===== src/rtl/ac97_frame_serializer.sv =====
// -----------------------------------------------------------------------------
// ac97_frame_serializer
//
// Builds 256-bit AC'97 output frames (16-bit tag + twelve 20-bit slots) and
// shifts them out MSB-first, one bit per I_BITCLK rising edge. Slots 3/4 carry
// the PCM samples. Slots 1/2 carry one buffered codec register write. All
// per-frame inputs are shadowed at the frame boundary, so a frame in flight is
// never disturbed by input changes.
//
// Ports
//   I_BITCLK      in   1   bit clock, all logic on its rising edge
//   I_RESET_N     in   1   asynchronous active-low reset
//   I_ENABLE      in   1   enables frame-valid and PCM-valid tag bits
//   I_LEFT        in  20   slot 3 PCM sample (two's complement)
//   I_RIGHT       in  20   slot 4 PCM sample (two's complement)
//   I_CMD_VALID   in   1   register-write request
//   I_CMD_ADDR    in   7   register address
//   I_CMD_DATA    in  16   register data
//   O_CMD_READY   out  1   command buffer free
//   O_STROBE      out  1   one-cycle sample-request pulse per frame
//   O_SYNC        out  1   frame sync (high during the tag slot)
//   O_SDATA       out  1   serial frame data
// -----------------------------------------------------------------------------
module ac97_frame_serializer (
    input  logic        I_BITCLK,
    input  logic        I_RESET_N,
    input  logic        I_ENABLE,
    input  logic [19:0] I_LEFT,
    input  logic [19:0] I_RIGHT,
    input  logic        I_CMD_VALID,
    input  logic [6:0]  I_CMD_ADDR,
    input  logic [15:0] I_CMD_DATA,
    output logic        O_CMD_READY,
    output logic        O_STROBE,
    output logic        O_SYNC,
    output logic        O_SDATA
);

    typedef enum logic [1:0] {
        CMD_IDLE    = 2'd0,
        CMD_PENDING = 2'd1,
        CMD_SENDING = 2'd2
    } cmd_state_t;

    // Last bit position of each populated slot; slots 5-12 are always zero.
    localparam logic [7:0] TAG_END   = 8'd15;
    localparam logic [7:0] SLOT1_END = 8'd35;
    localparam logic [7:0] SLOT2_END = 8'd55;
    localparam logic [7:0] SLOT3_END = 8'd75;
    localparam logic [7:0] SLOT4_END = 8'd95;
    // Strobe register is loaded one edge early so it is high while P=254.
    localparam logic [7:0] STROBE_PRE = 8'd253;

    // Frame position and registered serial outputs
    logic [7:0]  r_pos;
    logic        r_sync;
    logic        r_sdata;
    logic        r_strobe;

    // Per-frame shadows
    logic        r_sh_enable;
    logic [19:0] r_sh_left;
    logic [19:0] r_sh_right;

    // Command buffer and state
    cmd_state_t  r_cmd_state;
    logic        r_cmd_ready;
    logic [6:0]  r_cmd_addr;
    logic [15:0] r_cmd_data;

    // Combinational frame content
    logic        w_boundary;
    logic        w_cmd_sending;
    logic [15:0] w_tag;
    logic [19:0] w_slot1;
    logic [19:0] w_slot2;
    logic [19:0] w_slot3;
    logic [19:0] w_slot4;
    logic        w_sdata_next;
    logic        w_sync_next;
    logic        w_strobe_next;

    assign w_boundary    = (r_pos == 8'hFF);
    assign w_cmd_sending = (r_cmd_state == CMD_SENDING);

    // Tag: frame valid, cmd addr valid, cmd data valid, left valid, right valid
    assign w_tag   = {r_sh_enable, w_cmd_sending, w_cmd_sending,
                      r_sh_enable, r_sh_enable, 11'b0};
    assign w_slot1 = w_cmd_sending ? {1'b0, r_cmd_addr, 12'b0} : '0;
    assign w_slot2 = w_cmd_sending ? {r_cmd_data, 4'b0}        : '0;
    assign w_slot3 = r_sh_enable   ? r_sh_left                 : '0;
    assign w_slot4 = r_sh_enable   ? r_sh_right                : '0;

    // Select frame bit r_pos. Within a slot ending at position E, frame bit n
    // maps to slot bit (E - n), which gives MSB-first ordering.
    always_comb begin
        w_sdata_next = 1'b0;
        if (r_pos <= TAG_END) begin
            w_sdata_next = w_tag[~r_pos[3:0]];
        end else if (r_pos <= SLOT1_END) begin
            w_sdata_next = w_slot1[5'(SLOT1_END - r_pos)];
        end else if (r_pos <= SLOT2_END) begin
            w_sdata_next = w_slot2[5'(SLOT2_END - r_pos)];
        end else if (r_pos <= SLOT3_END) begin
            w_sdata_next = w_slot3[5'(SLOT3_END - r_pos)];
        end else if (r_pos <= SLOT4_END) begin
            w_sdata_next = w_slot4[5'(SLOT4_END - r_pos)];
        end
    end

    assign w_sync_next   = (r_pos <= TAG_END);
    assign w_strobe_next = (r_pos == STROBE_PRE);

    // Position counter, serial outputs and frame shadows
    always_ff @(posedge I_BITCLK or negedge I_RESET_N) begin
        if (!I_RESET_N) begin
            r_pos       <= '0;
            r_sync      <= 1'b0;
            r_sdata     <= 1'b0;
            r_strobe    <= 1'b0;
            r_sh_enable <= 1'b0;
            r_sh_left   <= '0;
            r_sh_right  <= '0;
        end else begin
            r_pos    <= r_pos + 8'd1;
            r_sync   <= w_sync_next;
            r_sdata  <= w_sdata_next;
            r_strobe <= w_strobe_next;
            if (w_boundary) begin
                r_sh_enable <= I_ENABLE;
                r_sh_left   <= I_LEFT;
                r_sh_right  <= I_RIGHT;
            end
        end
    end

    // Command FSM. State changes other than acceptance happen only on the
    // frame boundary, so a command occupies exactly one whole frame. A
    // command accepted on the boundary edge itself lands in PENDING and waits
    // a full frame.
    always_ff @(posedge I_BITCLK or negedge I_RESET_N) begin
        if (!I_RESET_N) begin
            r_cmd_state <= CMD_IDLE;
            r_cmd_ready <= 1'b1;
            r_cmd_addr  <= '0;
            r_cmd_data  <= '0;
        end else begin
            case (r_cmd_state)
                CMD_IDLE: begin
                    if (I_CMD_VALID) begin
                        r_cmd_addr  <= I_CMD_ADDR;
                        r_cmd_data  <= I_CMD_DATA;
                        r_cmd_state <= CMD_PENDING;
                        r_cmd_ready <= 1'b0;
                    end
                end
                CMD_PENDING: begin
                    if (w_boundary) begin
                        r_cmd_state <= CMD_SENDING;
                    end
                end
                CMD_SENDING: begin
                    if (w_boundary) begin
                        r_cmd_state <= CMD_IDLE;
                        r_cmd_ready <= 1'b1;
                    end
                end
                default: begin
                    r_cmd_state <= CMD_IDLE;
                    r_cmd_ready <= 1'b1;
                end
            endcase
        end
    end

    assign O_SYNC      = r_sync;
    assign O_SDATA     = r_sdata;
    assign O_STROBE    = r_strobe;
    assign O_CMD_READY = r_cmd_ready;

endmodule


===== config.mk =====
export PLATFORM = ihp-sg13g2
export DESIGN_NAME = ac97_frame_serializer
export DESIGN_NICKNAME = d
export VERILOG_FILES = /design/src/rtl/ac97_frame_serializer.sv
export SDC_FILE = /design/constraint.sdc
export NUM_CORES = 1
export LEC_CHECK = 0
export CAP_MARGIN = 10
export CORE_MARGIN = 20
export CORE_UTILIZATION = 30
export DETAILED_ROUTE_END_ITERATION = 12
export DONT_BUFFER_PORTS = 1
export GPL_TIMING_DRIVEN = 0
export SETUP_SLACK_MARGIN = 0.15
export SYNTH_ARGS = -nofsm -noshare
export SYNTH_HDL_FRONTEND = slang
export SYNTH_SLANG_ARGS = --single-unit

===== constraint.sdc =====
create_clock -name I_BITCLK -period 1.9 [get_ports I_BITCLK]
set_clock_uncertainty 0.1 [all_clocks]
set_input_delay 0.475 -clock I_BITCLK [delete_from_list [all_inputs] [get_ports I_BITCLK]]
set_output_delay 0.475 -clock I_BITCLK [all_outputs]
set_load 0.03 [all_outputs]

Word level (Yosys, flattened, before mapping). Index checks and enable logic that the tools add are counted.

Order comparisons: 10. Eq/ne operators: 7. Bitwise logic cells: 2. Mux-type cells: 26. Reductions and logical operators: 4. Add/sub/neg operators: 5.

Operator list (count): $mux W20 (3); $lt A5 B6 Y1 const B (4); $bmux W1 S5 (4); $mux W19 (1); $eq A8 B8 Y1 const B (2); $le A8 B6 Y1 const B (2); $le A8 B7 Y1 const B (2); $mux W1 (12); $sub A5 B5 Y5 const A (2); $add A8 B1 Y8 const B (1); $le A8 B4 Y1 const B (1); $mux W2 (3); $ne A2 B2 Y1 const B (3); $pmux W2 S3 (1); $reduce_and A3 Y1 (2); $lt A4 B5 Y1 const B (1); $sub A2 B5 Y5 const A (1); $sub A4 B5 Y5 const A (1); $bmux W1 S4 (1); $not A4 Y4 (1); $pmux W1 S3 (1); $eq A2 B1 Y1 const B (1); $eq A2 B2 Y1 const B (1); $logic_not A2 Y1 (1); 2 further kinds (2).

Bits in registers: 78. Bits of input ports: 67. Output and inout bits: 4.

Logic depth before layout (Yosys ltp). Gate-level depths: netlist of run 1.

Word-level depth: 8. Mapped depth: 9. Mapped depth without buffers: 7.

Least setup slack after synthesis of run 1. No wires, ideal clock.

Path kind: input to register. Start: input port I_CMD_VALID. End: register r_cmd_addr[6]. Required time: 1.678 ns. Arrival time: 1.108 ns. Buffers on the path: 1. Library setup time: 0.122 ns. Stages: 4. Setup slack: 0.570 ns. Cell sequence: inv_1 > nor3_2 > buf_1 > mux2_1.

Longest elaborated chain between the ends: 1.

Ends and longest elaborated chain: start, declared (line 30) `input logic I_CMD_VALID,`; $reduce_and A2 Y1 (no line); end signal, assigned (line 145) `r_cmd_addr <= '0;`; end signal, assigned (line 151) `r_cmd_addr <= I_CMD_ADDR;`; end, declared (line 68) `logic [6:0] r_cmd_addr;`.

No other way between the ends. A chain may end at the register's enable or synchronous reset.

Worst setup path after layout of run 1.
Start: register r_pos[1]. End: register r_sh_right[11].

Longest elaborated chain between the ends: 1.

Ends and longest elaborated chain: start, declared (line 55) `logic [7:0] r_pos;`; start signal, assigned (line 125) `r_pos <= r_pos + 8'd1;`; $eq A8 B8 Y1 (line 83) `assign w_boundary = (r_pos == 8'hFF);`; end signal, assigned (line 123) `r_sh_right <= '0;`; end signal, assigned (line 132) `r_sh_right <= I_RIGHT;`; end, declared (line 63) `logic [19:0] r_sh_right;`.

No other way between the ends.

==> run_results.csv, run 1 <==
group,metric,value,unit
placement,pre_cts_ws,-0.6049,ns
outcome,status,"complete, but fails checks",
cells_and_area,n_antenna_cell,0,
clock_tree,postCtsSetupBuffers,0,
setup_path,end_kind,"flip-flop",
setup_path,max_stage_delay,0.21,ns
drt,avgRoutedWirePerCell,41.19,um
sta,rsz0062_at_grt,"no",
sta,period_share,89.26,%
synth,synth_xor_area_share,1.481,%
synth,syn_area,0.006860,mm^2
synth,netlist_top_cells_area,"dfrbpq_1, mux2_1, mux4_1",
synth,synth_comb_area_leader,"multiplexers",
placement,io_buffers,0,
power_and_ir_drop,power_frac_seq,55.5,%
setup_path,cpLargestDelayFamily,"buffers and inverters",
drt,metal3WireLength,5652,um
clock_tree,numCtsBuffers,17,
cells_and_area,final_core_util,35.19,%
power_and_ir_drop,p_total,4.144,mW
synth,synthFlopType,"dfrbpq_1",
clock_tree,postCtsHoldBufs,0,
setup_path,cp.arrival,1.77,ns
synth,synth.avg_cell_area,24.77,um^2
job,drv_cap,0,
synth,synth-warning-count,1,
synth,seq_area_frac_synth,55.70,%
grt,grt_pass1_wl,19200,um
drt,routed_via_density,7.182,
synth,ys_types,32,
setup_path,crit_chain,"buf_16, buf_8, nand2_2, nand2b_2, nor2_2, and3_1, buf_8, buf_8, buf_16, buf_2, mux2_1",
setup_path,path_max_fanout,8,
synth,synth_cells,277,
sta,fanout_violations,1,
placement,dpl.hpwl,9973,um
setup_path,critPathBufInv,6,
setup_path,cp-start-kind,"flip-flop",
grt,grt_max_degree,79,
drt,drt_iter0_drc,77,
die,die_w,191.2,um
die,taps,0,
cells_and_area,final.fill_count,1362,
power_and_ir_drop,power_density,530.0,mW/mm^2
grt,overflow,0,
cells_and_area,nNetsFinal,380,
sta,slew_violations,0,
synth,yosysTopAreaCellShare,55.70,%
sta,setup_viol,0,
power_and_ir_drop,p_int,3.582,mW
clock_tree,cts_tree,"built",
setup_path,crit_required,1.97,ns
sta,hold_viol_final,0,
synth,synth.most_common_cell,"dfrbpq_1",
drt,drtAntennaViolNets,0,
clock_tree,ctsRootBufferMaster,"buf_8",
outcome,failed_checks,"max-fanout violations",
sta,clock.fmax,589.6,MHz
drt,first_pass_iters,4,
clock_tree,clk_path_buf_depth,2,
power_and_ir_drop,irDropWorstVdd,4.706,mV
synth,synthSimpleGateAreaFrac,8.464,%
cells_and_area,multiInputGateArea,0.002636,mm^2
cells_and_area,seqCellArea,0.003823,mm^2
die,pin_count,71,
clock_tree,clock_sinks,78,
synth,synth_top_area_cell,"dfrbpq_1",
cells_and_area,area_growth,13.96,%
die,num_rows,39,
synth,synthMuxAreaShare,25.15,%
grt,track_usage,4.922,%
drt,wl_metal4,251,um
power_and_ir_drop,p_switching,560.5,uW
placement,routabilityCongestion,0.5155,
setup_path,worstSetupPathType,"reg2reg",
sta,max-slew-margin-rel,90.31,%
synth,synth.top_cells.by_count,"dfrbpq_1, mux2_1, nand3_1",
power_and_ir_drop,p_leak,958.7,nW
synth,syn-num-nets,344,
grt,grt_pass1_vias,2494,
die,die_h,191.2,um
power_and_ir_drop,swShare,13.53,%
synth,ys_seq_elements,78,
die,start_util,30.88,%
grt,antenna_found_initial,0,
clock_tree,clkSlewWorstSetupHoldPaths,0.03,ns
worst_hold_path,hp-class,"in2async",
power_and_ir_drop,p_comb_share,1.4,%
setup_path,critPathSlowestCell,"dfrbpq_1",
die,dieArea,0.03657,mm^2
clock_tree,h-tree-depth,4,
drt,drcViolationCount,0,
drt,via_count,2248,
clock_tree,clkLatencyLatePin,0.29,ns
sta,finalWorstSetupSlack,0.2041,ns
synth,synth_compound_area_share,3.331,%
sta,fin_crit,1.696,ns
cells_and_area,layout-drive-gt1-share,13.42,%
die,coreArea,0.02222,mm^2
sta,worst_slew_pin_slew,0.2429,ns
drt,wl,12890,um
power_and_ir_drop,pwr-share-clk,43.0,%
drt,wl_metal2,6988,um
setup_path,crit_top_cell,"buf_8",
[what timing repair did]
item / in CTS / in global routing
resized for setup: 17 / 2
endpoints found under the setup margin: 44 / 2
pin swaps: 0 / 0
[cells in the final DEF, fill, tap and decap left out, types with 2 or more instances in the layout]
cell type and n:
a22oi_1 3, inv_1 9, buf_8 5, nor2b_1 3
a21oi_1 8, nand3b_1 3, dfrbpq_1 77, a221oi_1 2
nand2_1 9, nand3_1 12, nand4_1 8, buf_16 21
mux4_1 11, nor2_1 9, xor2_1 2, mux2_1 72
and3_1 2, o21ai_1 9, buf_1 14, buf_2 4
nand2b_1 4, buf_4 7, nor3_1 5, xnor2_1 5
[power by group through the flow]
| stage | logic (mW) | registers [mW] | clock network [mW] |
|---|---|---|---|
| floorplan | 0.0497 | 2.31 | 0 |
| global placement | 0.0584 | 2.31 | 0 |
| detailed placement | 0.0587 | 2.32 | 0 |
| CTS | 0.0597 | 2.30 | 1.81 |
| global route | 0.0636 | 2.30 | 1.87 |
| finish | 0.0593 | 2.30 | 1.78 |
[cell families after synthesis]
group,count (synthesis)
xor gates and xnor gates,7
AOI/OAI and AO/OA,23
DFF,78
muxes,83
buffers and inverters,24
and+or+nand+nor,62
[metrics by stage]
step	TNS, ns	cells	area, um^2	hold slack, ns
2_1_floorplan	0	277	6860	0.1890
3_3_place_gp	0	277	6860	0.2012
3_5_place_dp	-21.82	294	6984	0.2021
4_1_cts	0	313	7811	0.1891
5_1_grt	0	313	7818	0.1801
6_report	0	313	7818	0.1931
[worst register-to-register path, stage by stage, from the launching register on]
cell and delay, ns:
dfrbpq_1 0.21, buf_16 0.09, buf_8 0.09, nand2_2 0.07
nand2b_2 0.15, nor2_2 0.11, and3_1 0.16, buf_8 0.08
buf_8 0.10, buf_16 0.09, buf_2 0.13, mux2_1 0.18
[final cells by class]
class                           count  share of cell area [%]
Timing Repair Buffer               17                   2.506
Inverter                            7                  0.4874
Clock buffer                       17                   9.585
Clock inverter                      2                  0.1392
Multi-Input combinational cell    175                   33.72
Sequential cell                    78                   48.90
Buffer                             17                   4.665
[registers in the layout (all words and copies together), names as in the netlist]
register and flops:
r_cmd_state 2, O_STROBE 1, r_sh_left 20, r_sh_right 20, r_sh_enable 1, r_pos 8
r_cmd_data 16, r_cmd_addr 7, O_CMD_READY 1, O_SYNC 1, O_SDATA 1
[final timing paths]
check	startpoint	endpoint	slack, ns	depth (start not counted)
max	r_pos[1]	r_sh_right[11]	0.20	11
max reg2reg	r_pos[1]	r_sh_right[11]	0.20	11
min reg2reg	O_CMD_READY	O_CMD_READY	0.21	1
min	I_RESET_N	r_sh_right[10]	0.19	0
min in group I_BITCLK	O_CMD_READY	O_CMD_READY	0.21	1
max in group asynchronous	I_RESET_N	O_SDATA	1.46	0
[per-layer routing]
metal	vias to the layer above	track usage, %	part of all wire (%)
Metal1	1153	-	-
Metal5	-	0	0
Metal2	1066	12.41	54
Metal4	0	0.1356	1.9
Metal3	29	7.702	44
(Power assumes the default switching activity.)
==> run 2, diff against run 1 <==
Settings changed: ABC_AREA set to 1.
==> run 2 against run 1 <==
The run still ends with max-fanout violations unresolved; register-to-register slack improved by 0.05 ns; cell count rose by 40%; via count rose by 25%; area after synthesis rose by 2.3%; first-iteration DRC count rose by 110%; flip-flop and latch count did not move; utilization rose by 0.11 points; clock power barely moved; count of clock-buffer cells in the layout did not move; power fell by 4.8%; fmax rose by 3.0%; sequential power fell by 6%; critical endpoint is now O_SDATA; largest power group unchanged; highest routed layer unchanged.
==> run_results.csv, run 2 <==
group,metric,value,unit
setup_path,r2r_cells,13,
synth,ys_seq_elements,78,
die,taps,0,
grt,antenna_found_initial,0,
die,num_rows,39,
sta,fin_crit,1.646,ns
drt,first_pass_iters,4,
synth,synth.most_common_cell,"nand2_1",
synth,synth_top_area_cell,"dfrbpq_1",
placement,pre_cts_ws,-0.1940,ns
power_and_ir_drop,power_frac_seq,54.7,%
power_and_ir_drop,swShare,13.33,%
synth,seq_area_frac_synth,54.43,%
placement,io_buffers,0,
grt,track_usage,5.457,%
clock_tree,ctsRootBufferMaster,"buf_8",
setup_path,worstSetupPathType,"reg2reg",
outcome,failed_checks,"max-fanout violations",
sta,setup_viol,0,
drt,drt_iter0_drc,158,
setup_path,path_max_fanout,8,
worst_hold_path,hp-class,"in2reg",
die,start_util,31.20,%
power_and_ir_drop,p_comb_share,0,%
drt,avgRoutedWirePerCell,33.57,um
placement,dpl.hpwl,11490,um
sta,finalWorstSetupSlack,0.2536,ns
sta,worst_slew_pin_slew,0.2699,ns
grt,grt_pass1_wl,21840,um
cells_and_area,n_antenna_cell,0,
drt,metal3WireLength,6777,um
placement,dpl.cell_count,417,
synth,netlist_top_cells_area,"dfrbpq_1, mux2_1, nand2_1",
drt,drtAntennaViolNets,0,
power_and_ir_drop,p_switching,525.9,uW
die,coreArea,0.02250,mm^2
synth,syn-num-nets,468,
setup_path,cp.arrival,1.72,ns
setup_path,r2r-start,"r_pos[1]",
power_and_ir_drop,irDropWorstVdd,3.827,mV
power_and_ir_drop,p_int,3.420,mW
synth,synth_cells,401,
setup_path,cp-start-kind,"flip-flop",
job,drv_cap,0,
synth,synth.avg_cell_area,17.51,um^2
sta,clock.fmax,607.4,MHz
sta,period_share,86.66,%
power_and_ir_drop,p_leak,957.3,nW
setup_path,crit_required,1.97,ns
sta,tns,0,ns
setup_path,end_kind,"flip-flop",
sta,fanout_violations,1,
synth,synth.top_cells.by_count,"nand2_1, dfrbpq_1, mux2_1",
clock_tree,clock_sinks,78,
grt,grt_max_degree,79,
sta,slew_violations,0,
cells_and_area,final_common_cell,"nand2_1",
synth,synth-warning-count,1,
drt,wl,14740,um
synth,synthFlopType,"dfrbpq_1",
worst_hold_path,min_to,"r_sh_right[13]",
outcome,status,"complete, but fails checks",
clock_tree,numCtsBuffers,17,
cells_and_area,top_regs,"r_sh_left: 20 flops, r_sh_right: 20 flops, r_cmd_data: 16 flops",
worst_hold_path,worstHoldPathCells,2,
die,pin_count,71,
sta,hold_viol_final,0,
drt,via_count,2802,
synth,ys_types,25,
grt,overflow,0,
synth,yosysTopAreaCellShare,54.43,%
cells_and_area,final_cell_mix,"nand2_1, dfrbpq_1, mux2_1",
die,die_w,193.0,um
clock_tree,clkLatencyLatePin,0.29,ns
sta,rsz0062_at_grt,"no",
setup_path,rrSetupSlack,0.25,ns
die,dieArea,0.03724,mm^2
placement,routabilityCongestion,0.5078,
cells_and_area,area_growth,13.13,%
drt,routed_via_density,6.383,
drt,wl_metal4,576,um
worst_hold_path,hp-start,"I_RIGHT[13]",
grt,grt_pass1_vias,2980,
sta,whs,0.1861,ns
setup_path,crit_start,"r_pos[1]",
cells_and_area,fin_cells,439,
power_and_ir_drop,pwr-share-clk,45.3,%
power_and_ir_drop,power_density,496.9,mW/mm^2
clock_tree,h-tree-depth,4,
sta,max-slew-margin-rel,89.23,%
cells_and_area,layout-drive-gt1-share,10.02,%
clock_tree,clk_path_buf_depth,2,
die,die_h,193.0,um
cells_and_area,nNetsFinal,506,
drt,drcViolationCount,0,
drt,wl_metal2,7383,um
clock_tree,cts_tree,"built",
synth,syn_area,0.007020,mm^2
cells_and_area,final_core_util,35.29,%
clock_tree,clkSlewWorstSetupHoldPaths,0.03,ns
setup_path,regToRegEndpoint,"O_SDATA",
run 2: cell count changes after synthesis, sizes merged, moves of 16 or more:
| cell | change |
|---|---|
| nand2 | +73 |
| nor2 | +27 |
| inv | +26 |
| mux2 | -24 |
| o21ai | +17 |
| a21oi | +16 |
run 2: metal layers:
layer	GRT usage [%]	up-vias	share of wire [%]
Metal1	-	1448	-
Metal4	0.08465	0	3.9
Metal2	12.99	1281	50
Metal5	0	-	0
Metal3	9.169	73	46
run 2: repair_timing:
| action | 4_1_cts | 5_1_grt |
|---|---|---|
| setup buffers | 1 | 2 |
| resized for setup | 6 | 4 |
| pin swaps | 1 | 1 |
| hold buffers | 0 | 0 |
| setup endpoints to repair | 36 | 25 |
run 2: worst max-delay path by stage:
stage / end / slack, ns
final: O_SDATA / 0.25
after global routing: O_SDATA / 0.16
after CTS: r_sh_right[17] / 0.15
after detailed placement: r_sh_left[2] / -0.19
after global placement: O_SDATA / 0.50
after floorplan: r_cmd_addr[6] / 0.68
run 2: cells by family (layout without fill, tap and decap cells):
kind of cell,Yosys count,in the layout,share of synthesized area (%)
buffers and inverters,50,88,6.255
muxes,48,48,12.41
xor gates and xnor gates,4,4,0.8271
and+or+nand+nor,165,165,18.66
DFF,78,78,54.43
AOI/OAI and AO/OA,56,56,7.415
run 2: final cells by class:
cell class / count / area [um^2]
buffer: 17 / 259.5
clock buffer: 17 / 749.3
clock inverter: 2 / 10.89
fill: 1432 / 14560
inverter: 33 / 179.6
multi-input combinational: 273 / 2763
sequential: 78 / 3821
timing repair buffer: 19 / 157.9
run 2: worst max-delay path: stages, from the launching register on:
cell and delay (ns):
dfrbpq_1 0.21, inv_1 0.13, buf_8 0.11, buf_1 0.20, nand2_1 0.13, nor2_2 0.12
a22oi_1 0.11, o21ai_1 0.08, nand2_1 0.08, nand2_1 0.05, nand2_1 0.05, nand2_1 0.06
nand2_1 0.06, nand2_1 0.04
run 2: through the flow:
stage               instance area (um^2)  power [mW]
finish                              7942       3.947
global placement                    7020       2.177
floorplan                           7020       2.178
detailed placement                  7136       2.177
CTS                                 7914       3.971
global route                        7942       4.030
run 2: power by group through the flow:
stage	combinational (mW)	sequential (mW)	clock (mW)
after floorplan	0.0000432	2.18	0
after global placement	0.0000432	2.18	0
after detailed placement	0.0000450	2.18	0
after CTS	0.0000457	2.16	1.81
after global routing	0.0000463	2.16	1.87
final	0.0000463	2.16	1.79
